<file path="config.mk">
export PLATFORM = ihp-sg13g2
export DESIGN_NAME = cla_adder_sched
export DESIGN_NICKNAME = d
export VERILOG_FILES = /design/src/rtl/cla_adder_sched.sv
export SDC_FILE = /design/constraint.sdc
export NUM_CORES = 1
export LEC_CHECK = 0
export ABC_AREA = 0
export BUFFER_PORTS_ARGS = -buffer_cell sg13g2_buf_2
export CAP_MARGIN = 20
export CORE_MARGIN = 20
export CORE_UTILIZATION = 44
export CTS_CLUSTER_SIZE = 5
export DETAILED_ROUTE_END_ITERATION = 6
export PLACE_DENSITY = 0.76
export REMOVE_ABC_BUFFERS = 1
export SYNTH_ARGS = -nofsm -noshare
export SYNTH_HDL_FRONTEND = slang
export SYNTH_SLANG_ARGS = --single-unit
</file>
<file path="constraint.sdc">
create_clock -name clk -period 3.8 [get_ports clk]
set_input_delay 0.76 -clock clk [delete_from_list [all_inputs] [get_ports clk]]
set_output_delay 0.76 -clock clk [all_outputs]
set_load 0.05 [all_outputs]
</file>
<file path="src/rtl/cla_adder_sched.sv">
// Round-robin scheduler sharing one carry-in-less W-bit adder between NREQ requesters.
// Add takes one adder pass; subtract takes two (A + ~B, then +1).
module cla_adder_sched #(
  parameter int unsigned NREQ = 4,
  parameter int unsigned W    = 32,
  parameter int unsigned IDW  = 2
) (
  input  logic              clk,
  input  logic              rst_n,
  input  logic [NREQ-1:0]   req_valid,
  output logic [NREQ-1:0]   req_ready,
  input  logic [NREQ*W-1:0] req_a,
  input  logic [NREQ*W-1:0] req_b,
  input  logic [NREQ-1:0]   req_sub,
  output logic [W-1:0]      add_a,
  output logic [W-1:0]      add_b,
  input  logic [W-1:0]      add_s,
  input  logic              add_cout,
  output logic              rsp_valid,
  input  logic              rsp_ready,
  output logic [IDW-1:0]    rsp_id,
  output logic [W-1:0]      rsp_sum,
  output logic              rsp_cout,
  output logic              busy
);

  typedef enum logic [1:0] {IDLE, PASS1, PASS2, RESP} state_t;

  state_t          state, state_d;
  logic [IDW-1:0]  ptr, ptr_d;
  logic [IDW-1:0]  grant, idx;
  logic            grant_vld;
  logic            sub_q, sub_d;
  logic            c1_q, c1_d;
  logic [W-1:0]    sel_a, sel_b;
  logic            sel_sub;
  logic [W-1:0]    add_a_d, add_b_d, rsp_sum_d;
  logic [IDW-1:0]  rsp_id_d;
  logic            rsp_cout_d, rsp_valid_d, busy_d;

  // Round-robin search starting one past the last accepted requester
  always_comb begin
    grant     = ptr;
    grant_vld = 1'b0;
    idx       = '0;
    for (int unsigned k = 1; k <= NREQ; k++) begin
      idx = IDW'((32'(ptr) + k) % NREQ);
      if (!grant_vld && req_valid[idx]) begin
        grant     = idx;
        grant_vld = 1'b1;
      end
    end
  end

  // Operand select for the granted requester
  always_comb begin
    sel_a   = '0;
    sel_b   = '0;
    sel_sub = 1'b0;
    for (int unsigned i = 0; i < NREQ; i++) begin
      if (grant == IDW'(i)) begin
        sel_a   = req_a[i*W +: W];
        sel_b   = req_b[i*W +: W];
        sel_sub = req_sub[i];
      end
    end
  end

  // Ready is combinational so the handshake lands in the same cycle as valid
  always_comb begin
    req_ready = '0;
    if (rst_n && state == IDLE && grant_vld)
      req_ready = NREQ'(1) << grant;
  end

  always_ff @(posedge clk or negedge rst_n) begin
    if (!rst_n) begin
      state     <= IDLE;
      ptr       <= IDW'(NREQ - 1);
      sub_q     <= 1'b0;
      c1_q      <= 1'b0;
      add_a     <= '0;
      add_b     <= '0;
      rsp_sum   <= '0;
      rsp_id    <= '0;
      rsp_cout  <= 1'b0;
      rsp_valid <= 1'b0;
      busy      <= 1'b0;
    end else begin
      state     <= state_d;
      ptr       <= ptr_d;
      sub_q     <= sub_d;
      c1_q      <= c1_d;
      add_a     <= add_a_d;
      add_b     <= add_b_d;
      rsp_sum   <= rsp_sum_d;
      rsp_id    <= rsp_id_d;
      rsp_cout  <= rsp_cout_d;
      rsp_valid <= rsp_valid_d;
      busy      <= busy_d;
    end
  end

  // Next state and next register values
  always_comb begin
    state_d    = state;
    ptr_d      = ptr;
    sub_d      = sub_q;
    c1_d       = c1_q;
    add_a_d    = add_a;
    add_b_d    = add_b;
    rsp_sum_d  = rsp_sum;
    rsp_id_d   = rsp_id;
    rsp_cout_d = rsp_cout;
    unique case (state)
      IDLE: begin
        if (grant_vld) begin
          state_d  = PASS1;
          ptr_d    = grant;
          rsp_id_d = grant;
          sub_d    = sel_sub;
          add_a_d  = sel_a;
          add_b_d  = sel_sub ? ~sel_b : sel_b;
        end
      end
      PASS1: begin
        if (sub_q) begin
          // Second pass supplies the missing carry-in of the two's complement
          add_a_d = add_s;
          add_b_d = W'(1);
          c1_d    = add_cout;
          state_d = PASS2;
        end else begin
          rsp_sum_d  = add_s;
          rsp_cout_d = add_cout;
          state_d    = RESP;
        end
      end
      PASS2: begin
        rsp_sum_d  = add_s;
        rsp_cout_d = c1_q | add_cout;
        state_d    = RESP;
      end
      RESP: begin
        if (rsp_ready) state_d = IDLE;
      end
      default: state_d = IDLE;
    endcase
    rsp_valid_d = (state_d == RESP);
    busy_d      = (state_d != IDLE);
  end

endmodule

</file>
==> impl_metrics.json, run 1 <==
{
  "yosysSeqAreaShare_pct": 39.5,
  "synthesis.yosys.warnings": 1,
  "num_antenna_cells": 0,
  "finish.utilization_pct": 59.7,
  "start_util_pct": 45.1,
  "cts-hold-fix-buffers": 0,
  "post_route_cell_area_mm2": 0.0176,
  "ff_latch_area_mm2": 0.00524,
  "dpl.hpwl_um": 34600,
  "cts_inserted_buffers": 17,
  "area_growth_syn_to_layout_pct": 32.5,
  "internal_power_w": 0.00424,
  "setup_repair_after_global_routing_missed_its_margin": "no",
  "setup_viol_count_final": 0,
  "placement.cell_area_mm2": 0.0168,
  "post_synth_main_area_contributors": "sg13g2_dfrbpq_1, sg13g2_xnor2_1, sg13g2_mux2_1",
  "endpoint_kind": "primary output",
  "power_frac_clock_pct": 14.2,
  "first_pass_grt_wire_length_um": 56900,
  "port_buffers": 404,
  "yosys_register_bits": 107,
  "worst_skew_pair.late_latency_ns": 0.29,
  "timing.slew.headroom_pct": 84.5,
  "io-pin-count": 405,
  "cp_data_required_time_ns": 3.04,
  "mean_area_per_synthesized_cell_um2": 18.3,
  "fanout_violations": 1,
  "pwr-share-seq_pct": 36.3,
  "placementRows": 45,
  "status": "finished with violations",
  "drt_iter0_markers": 410,
  "final_hold_viol_count": 0,
  "grt_start_max_net_pins": 17,
  "taps": 0,
  "switching_power_w": 0.00251,
  "cts_post_setup_buffers_inserted": 0,
  "grt.total_usage_pct": 11.3,
  "totalPowerFinal_w": 0.00676,
  "netlist_area_mm2": 0.0133,
  "core-area_mm2": 0.0295,
  "power.share.switching_pct": 37.2,
  "clock_tree.buffer_depth": 2,
  "clock-skew-final_ns": 0.00638,
  "failed_checks": "max-fanout violations",
  "grt_antenna_before_repair": 0,
  "final_min_period_over_clock_period_pct": 66.5,
  "synth_cell_types": 27,
  "overflow": 0,
  "power.combinational.fraction_pct": 49.5,
  "path_class": "in -> out",
  "multi_input_comb_area_mm2": 0.00709,
  "postSynthCellCount": 727,
  "powerDensity_mw_per_mm2": 384,
  "worst-endpoint-arrival_ns": 1.77,
  "die_span_in_x_um": 214,
  "hold_path.class": "reg -> reg",
  "die_height_um": 214,
  "grt_pass1_vias": 7457,
  "place.gp.congestion": 0.649,
  "finalCriticalPeriod_ns": 2.53,
  "cap_violations": 0,
  "ant_nets": 0,
  "drc_errors": 0,
  "tightestPinTransition_ns": 0.388,
  "synth_top_area_cell": "sg13g2_dfrbpq_1",
  "worstSetupStartpointType": "input port",
  "synth_top_area_share_pct": 39.5,
  "vias_per_cell": 5.95,
  "cts-root-buf": "sg13g2_buf_8",
  "slew_violations": 0,
  "routedWlPerCell_um": 34.3,
  "cts_num_sinks": 107,
  "maxClockFrequency_mhz": 396,
  "htreeDepth": 4,
  "dieArea_mm2": 0.0457,
  "synth_ff_type": "sg13g2_dfrbpq_1",
  "ir_drop_mv": 3.50,
  "drtPass1Iterations": 4,
  "totalWireLength_um": 40300,
  "drive_above_1_share_pct": 36.6,
  "route.vias.total": 6995,
  "cts_tree": "done",
  "final.setup.tns_ns": 0,
  "timing.critical_path.fanout_max": 7,
  "fill_cells": 1550,
  "power.leakage_nw": 875,
  "post_layout_nets": 1472,
  "post_cts.resized_instances": 0,
  "clkTransAtPathRegs_ns": 0.03
}
==> final cells by class <==
class                      count  area share (%)
multi-input combinational    524            40.2
clock buffer                  17            4.26
timing repair buffer         504            25.0
sequential                   107            29.8
clock inverter                 5           0.155
inverter                      18           0.557
==> path summary, 6_finish.rpt <==
path / depth (start not counted) / to / slack (ns) / startpoint
worst max-delay path: 7 / req_ready[1] / 1.27 / req_valid[2]
worst min-delay path: 2 / add_b[14] / 0.28 / add_b[14]
worst max register to register: 10 / add_a[10] / 1.83 / ptr[0]
worst min register to register: 2 / add_b[14] / 0.28 / add_b[14]
max in group asynchronous: 6 / add_b[28] / 1.85 / rst_n
min in group asynchronous: 1 / rsp_sum[18] / 0.74 / rst_n
==> metrics by stage <==
step	worst slack (ns)	hold slack, ns	cells
3_3_place_gp	1.33	0.271	1153
4_1_cts	1.27	0.283	1175
3_5_place_dp	1.28	0.275	1153
6_report	1.27	0.280	1175
2_1_floorplan	-0.380	0.289	649
5_1_grt	1.19	0.295	1175
==> state kept, by name, summed over array words and instances, names as in the netlist <==
signal / flops
rsp_id: 2
state: 2
sub_q: 1
add_b: 32
c1_q: 1
ptr: 2
rsp_valid: 1
busy: 1
rsp_cout: 1
add_a: 32
rsp_sum: 32
==> metal layers <==
metal	wire (µm)	up-vias	GRT usage [%]
Metal3	20900	155	20.7
Metal5	0	-	0
Metal2	18400	3272	24.6
Metal1	-	3566	-
Metal4	920	2	0.0488
==> critical path: stages <==
cell	delay [ns]
sg13g2_buf_2	0.09
sg13g2_nor3_1	0.17
sg13g2_nor2b_1	0.16
sg13g2_o21ai_1	0.07
sg13g2_o21ai_1	0.15
sg13g2_nor2b_1	0.19
sg13g2_buf_2	0.17
==> cells in the mapped netlist (7+ instances only) <==
library cell,instances
sg13g2_a221oi_1,32
sg13g2_a22oi_1,18
sg13g2_buf_1,26
sg13g2_buf_2,33
sg13g2_buf_4,13
sg13g2_dfrbpq_1,107
sg13g2_inv_1,18
sg13g2_mux2_1,73
sg13g2_mux4_1,31
sg13g2_nand2_1,86
sg13g2_nand2b_1,8
sg13g2_nor2_1,7
sg13g2_o21ai_1,107
sg13g2_xnor2_1,126
==> power by group through the flow <==
| stage | clock, W | sequential, W | combinational, W |
|---|---|---|---|
| 2_1_floorplan | 0 | 0.00323 | 0.00179 |
| 3_3_place_gp | 0 | 0.00245 | 0.00331 |
| 3_5_place_dp | 0 | 0.00246 | 0.00335 |
| 4_1_cts | 0.000973 | 0.00246 | 0.00335 |
| 5_1_grt | 0.00101 | 0.00249 | 0.00356 |
| 6_report | 0.000958 | 0.00245 | 0.00335 |
==> kinds of logic after synthesis <==
logic type / after synthesis / share of synthesized area (%)
AOI/OAI and AO/OA: 166 / 13.1
xor gates and xnor gates: 126 / 13.8
buffers and inverters: 96 / 7.22
DFF: 107 / 39.5
muxes: 104 / 18.9
and+or+nand+nor: 128 / 7.65
==> cell usage in the layout, fill, tap and decap left out, drive strengths merged, types with 18 or more instances in the layout <==
master | Yosys | layout
nand2 | 87 | 87
a221oi | 32 | 32
inv | 18 | 23
dfrbpq | 107 | 107
o21ai | 107 | 107
buf | 78 | 521
a22oi | 18 | 18
xnor2 | 126 | 126
mux2 | 73 | 73
mux4 | 31 | 31
Power figures use the tool's default switching activity.
==> run 2: changes to the inputs <==
==> constraint.sdc (replaced) <==
create_clock -name clk -period 2.4 [get_ports clk]
set_input_delay 0.48 -clock clk [delete_from_list [all_inputs] [get_ports clk]]
set_output_delay 0.48 -clock clk [all_outputs]
set_load 0.05 [all_outputs]
==> impl_metrics.json, run 2 (same netlist as run 1, synthesis figures left out) <==
{
  "status": "finished with violations",
  "failed_checks": "max-fanout violations",
  "die_height_um": 214,
  "totalWireLength_um": 39400,
  "tightestPinTransition_ns": 0.378,
  "slew_violations": 0,
  "worst_reg_to_reg_cells": 10,
  "cpLargestDelayFamily": "simple AND/OR/NAND/NOR gates",
  "cts_num_sinks": 107,
  "drt_iter0_markers": 297,
  "metal2_length_um": 18000,
  "cp.buffers_inverters": 2,
  "drive_above_1_share_pct": 36.7,
  "grt_pass1_vias": 7617,
  "worstSetupStartpointType": "flip-flop",
  "worst_r2r_endpoint": "add_a[10]",
  "placementRows": 45,
  "grt_start_max_net_pins": 17,
  "routedWlPerCell_um": 33.1,
  "worst-r2r-setup-slack_ns": 0.62,
  "vias_per_cell": 5.90,
  "core-area_mm2": 0.0295,
  "dpl.hpwl_um": 34200,
  "clock-skew-final_ns": 0.0117,
  "slowest_stage": "sg13g2_dfrbpq_1",
  "timing.slew.headroom_pct": 84.9,
  "critical_path.max_stage_delay_ns": 0.18,
  "ant_nets": 0,
  "final_hold_viol_count": 0,
  "cts_tree": "done",
  "post_layout_nets": 1487,
  "drtPass1Iterations": 4,
  "htreeDepth": 4,
  "timing.critical_path.fanout_max": 8,
  "hold_path.class": "reg -> reg",
  "power.leakage_nw": 870,
  "worst_skew_pair.late_latency_ns": 0.30,
  "setup_slack_ns": 0.444,
  "grt_antenna_before_repair": 0,
  "cts_post_setup_buffers_inserted": 0,
  "port_buffers": 404,
  "setup_repair_after_global_routing_missed_its_margin": "no",
  "area_growth_syn_to_layout_pct": 33.9,
  "min_delay_worst_endpoint": "add_a[18]",
  "fanout_violations": 1,
  "finish.utilization_pct": 60.4,
  "clkTransAtPathRegs_ns": 0.03,
  "rr_startpoint": "ptr[0]",
  "cts-hold-fix-buffers": 0,
  "preCtsSetupSlack_ns": 0.399,
  "place.gp.congestion": 0.654,
  "maxClockFrequency_mhz": 511,
  "setup_viol_count_final": 0,
  "worst-endpoint-arrival_ns": 1.48,
  "ir_drop_mv": 6.16,
  "cts_inserted_buffers": 17,
  "biggest_registers_after_layout": "add_a: 32 flops, add_b: 32 flops, rsp_sum: 32 flops",
  "endpoint_kind": "primary output",
  "layout.cells.most_common_list": "sg13g2_buf_2, sg13g2_xnor2_1, sg13g2_o21ai_1, sg13g2_dfrbpq_1, sg13g2_buf_1",
  "cap_violations": 0,
  "finalCriticalPeriod_ns": 1.96,
  "final.setup.tns_ns": 0,
  "grt.total_usage_pct": 11.2,
  "timing.critical_path.cells": "buf_1 > nor3_1 > nor2b_1 > o21ai_1 > o21ai_1 > nor2b_1 > buf_2",
  "overflow": 0,
  "drc_errors": 0,
  "final_common_cell": "sg13g2_buf_2",
  "num_antenna_cells": 0,
  "powerDensity_mw_per_mm2": 605,
  "clock_tree.buffer_depth": 2,
  "route.metal3.wl_um": 20700,
  "cp_data_required_time_ns": 1.92,
  "taps": 0,
  "first_pass_grt_wire_length_um": 56600,
  "post_cts.resized_instances": 0,
  "worstHoldStart": "add_a[18]",
  "min_path_cells": 2,
  "io-pin-count": 405,
  "path_class": "reg -> out",
  "route.vias.total": 7024,
  "die_span_in_x_um": 214,
  "dieArea_mm2": 0.0457,
  "start_util_pct": 45.1,
  "cts-root-buf": "sg13g2_buf_8",
  "metal4RoutedLength_um": 727,
  "final_min_period_over_clock_period_pct": 81.5
}
run 2: changes by cell type in the layout (fill, tap and decap cells not counted):
cell,before,now
sg13g2_buf_4,0,4
sg13g2_buf_8,1,4
sg13g2_buf_1,93,101
run 2: cell type report:
class	count	area, µm²
Clock inverter	5	27.2
Multi-Input combinational cell	524	7090
Inverter	18	98.0
Sequential cell	107	5240
Clock buffer	17	749
Fill cell	1525	11700
Timing Repair Buffer	519	4590
run 2: routing by layer:
metal	vias to the layer above	GRT usage, %	part of all wire [%]
Metal5	-	0	0
Metal4	0	0.0879	1.8
Metal3	132	20.8	52
Metal2	3286	24.3	46
Metal1	3606	-	-
run 2: how the worst max path moves through the flow:
stage                   endpoint    startpoint  slack (ns)  cells past startpoint
floorplan               add_a[0]  req_valid[1]       -1.50                      6
global placement       add_a[17]  req_valid[1]        0.48                     10
detailed placement     add_a[26]  req_valid[1]        0.40                     10
CTS                 req_ready[1]        ptr[0]        0.44                      7
global route        req_ready[3]        ptr[0]        0.33                      7
finish              req_ready[1]        ptr[0]        0.44                      7
run 2: worst reg2reg max path, stage delays in order, from the launching register on:
cell and delay (ns):
sg13g2_dfrbpq_1 0.18, sg13g2_buf_1 0.13, sg13g2_and2_1 0.14, sg13g2_o21ai_1 0.14
sg13g2_nand3_1 0.28, sg13g2_buf_4 0.19, sg13g2_buf_4 0.12, sg13g2_buf_2 0.15
sg13g2_mux2_1 0.16, sg13g2_nand2_1 0.06, sg13g2_a22oi_1 0.10
run 2: per-stage QoR:
stage / hold WS, ns / std cells / area [µm²] / total power, W
2_1_floorplan: 0.289 / 649 / 12400 / 0.00779
3_3_place_gp: 0.272 / 1168 / 17000 / 0.00919
3_5_place_dp: 0.275 / 1168 / 17000 / 0.00926
4_1_cts: 0.283 / 1190 / 17800 / 0.0108
5_1_grt: 0.290 / 1190 / 17800 / 0.0113
6_report: 0.281 / 1190 / 17800 / 0.0108
run 2: power breakdown:
group / switching [W] / internal [W] / total (W)
sequential: 0.000268 / 0.00360 / 0.00387
combinational: 0.00318 / 0.00220 / 0.00538
clock: 0.000516 / 0.00100 / 0.00152
total: 0.00397 / 0.00680 / 0.0108
==> run 3: changes to the inputs <==
--- a/config.mk
+++ b/config.mk
@@ -12,7 +12,7 @@
 export CORE_UTILIZATION = 44
 export CTS_CLUSTER_SIZE = 5
 export DETAILED_ROUTE_END_ITERATION = 6
-export PLACE_DENSITY = 0.76
+export PLACE_DENSITY = 0.79
 export REMOVE_ABC_BUFFERS = 1
 export SYNTH_ARGS = -nofsm -noshare
 export SYNTH_HDL_FRONTEND = slang
==> constraint.sdc (replaced) <==
create_clock -name clk -period 1.65 [get_ports clk]
set_input_delay 0.33 -clock clk [delete_from_list [all_inputs] [get_ports clk]]
set_output_delay 0.33 -clock clk [all_outputs]
set_load 0.05 [all_outputs]
==> impl_metrics.json, run 3 (same netlist as run 1, synthesis figures left out) <==
{
  "status": "finished with violations",
  "failed_checks": "max-fanout violations",
  "placement.cell_area_mm2": 0.0173,
  "top_usage_layer": "Metal2",
  "layout.cells.most_common_list": "sg13g2_buf_2, sg13g2_xnor2_1, sg13g2_o21ai_1, sg13g2_dfrbpq_1, sg13g2_buf_1",
  "biggest_registers_after_layout": "add_a: 32 flops, add_b: 32 flops, rsp_sum: 32 flops",
  "endpoint_kind": "primary output",
  "worstSetupStartpoint": "ptr[0]",
  "vias_per_cell": 5.96,
  "drtPass1Iterations": 6,
  "cp_data_required_time_ns": 1.32,
  "min_path_cells": 2,
  "die_height_um": 214,
  "first_pass_grt_wire_length_um": 58200,
  "multi_input_comb_area_mm2": 0.00709,
  "cts_num_sinks": 107,
  "grtUsagemetal2_pct": 25.6,
  "cts-root-buf": "sg13g2_buf_8",
  "dpl.hpwl_um": 35400,
  "power.leakage_nw": 862,
  "overflow": 0,
  "worst_reg_to_reg_cells": 9,
  "fanout_violations": 1,
  "dieArea_mm2": 0.0457,
  "port_buffers": 404,
  "min_delay_worst_endpoint": "rsp_sum[30]",
  "clock_tree.buffer_depth": 2,
  "worst-r2r-setup-slack_ns": 0.21,
  "clock-skew-final_ns": 0.00376,
  "rr_startpoint": "ptr[0]",
  "placementRows": 45,
  "die_span_in_x_um": 214,
  "routedWlPerCell_um": 34.0,
  "timing.slew.headroom_pct": 87.9,
  "clkTransAtPathRegs_ns": 0.03,
  "powerDensity_mw_per_mm2": 884,
  "post_layout_nets": 1502,
  "path_class": "reg -> out",
  "htreeDepth": 4,
  "drc_errors": 0,
  "grt.total_usage_pct": 11.5,
  "final_common_cell": "sg13g2_buf_2",
  "ant_nets": 0,
  "cap_violations": 0,
  "whs_ns": 0.237,
  "num_antenna_cells": 0,
  "io-pin-count": 405,
  "drive_above_1_share_pct": 38.5,
  "taps": 0,
  "fill_cells": 1481,
  "ir_drop_mv": 12.7,
  "fraction_of_metal4_tracks_used_by_global_routing_pct": 0.0977,
  "cts_tree": "done",
  "maxClockFrequency_mhz": 637,
  "final_min_period_over_clock_period_pct": 95.1,
  "worst_skew_pair.late_latency_ns": 0.30,
  "worst_r2r_endpoint": "add_a[10]",
  "final_hold_viol_count": 0,
  "finalCriticalPeriod_ns": 1.57,
  "totalWireLength_um": 40900,
  "worstSetupStartpointType": "flip-flop",
  "worst-endpoint-arrival_ns": 1.24,
  "place.gp.congestion": 0.652,
  "hold_path.class": "in -> reg",
  "ff_latch_area_mm2": 0.00524,
  "grt_start_max_net_pins": 17,
  "grt_pass1_vias": 7700,
  "route.vias.total": 7177,
  "setup_viol_count_final": 0,
  "timing.critical_path.fanout_max": 8,
  "tightestPinTransition_ns": 0.302,
  "cts_inserted_buffers": 17,
  "drt_iter0_markers": 350,
  "worstHoldStart": "add_s[30]",
  "final.setup.tns_ns": 0,
  "grt.metal3_usage_pct": 20.9,
  "slew_violations": 0,
  "start_util_pct": 45.1,
  "area_growth_syn_to_layout_pct": 36.4,
  "core-area_mm2": 0.0295,
  "post_route_cell_area_mm2": 0.0181,
  "setup_repair_after_global_routing_missed_its_margin": "no",
  "totalPowerFinal_w": 0.0160,
  "finish.utilization_pct": 61.5,
  "grt_antenna_before_repair": 0
}
==> run 3: area by class of cell <==
cell class / count / share of cell area [%]
multi-input combinational: 524 / 39.1
sequential: 107 / 28.9
timing repair buffer: 534 / 27.1
clock buffer: 17 / 4.13
inverter: 18 / 0.540
clock inverter: 5 / 0.150
==> run 3: critical path, cell delays in order (launching register included) <==
cell and delay (ns):
sg13g2_dfrbpq_2 0.22, sg13g2_nor3_1 0.15, sg13g2_nor2b_1 0.14, sg13g2_o21ai_1 0.07, sg13g2_o21ai_1 0.06, sg13g2_nor2b_1 0.13
sg13g2_buf_2 0.17
==> run 3: repair_timing <==
action | in CTS | in global routing
endpoints found under the setup margin | 1 | 2
hold endpoints to repair | 0 | 0
setup buffers | 0 | 3
pin swaps | 0 | 0
gates resized for setup | 2 | 5
hold buffers | 0 | 0
==> run 3: layer usage <==
layer | wire length, µm | vias to the layer above | part of all wire, %
Metal5 | 0 | - | 0
Metal4 | 1100 | 0 | 2.7
Metal3 | 20800 | 196 | 51
Metal2 | 19100 | 3353 | 47
Metal1 | - | 3628 | -
==> run 3: how the worst max path moves through the flow <==
stage / end / slack, ns / cells past startpoint
2_1_floorplan: add_a[0] / -2.10 / 6
3_3_place_gp: add_b[0] / 0.04 / 9
3_5_place_dp: add_b[0] / 0.03 / 9
4_1_cts: req_ready[0] / 0.007 / 6
5_1_grt: req_ready[3] / 0.008 / 6
6_report: req_ready[1] / 0.08 / 6
==> run 3: where the power goes <==
group | internal (W) | switching, W
clock | 0.00146 | 0.000749
sequential | 0.00524 | 0.000413
combinational | 0.00343 | 0.00473
total | 0.0101 | 0.00589
==> run 3: metrics by stage <==
stage	cells	setup slack, ns
after global routing	1205	0.00827
after CTS	1202	0.00722
final	1205	0.0807
after global placement	1180	0.0397
after detailed placement	1180	0.0314
after floorplan	649	-2.10
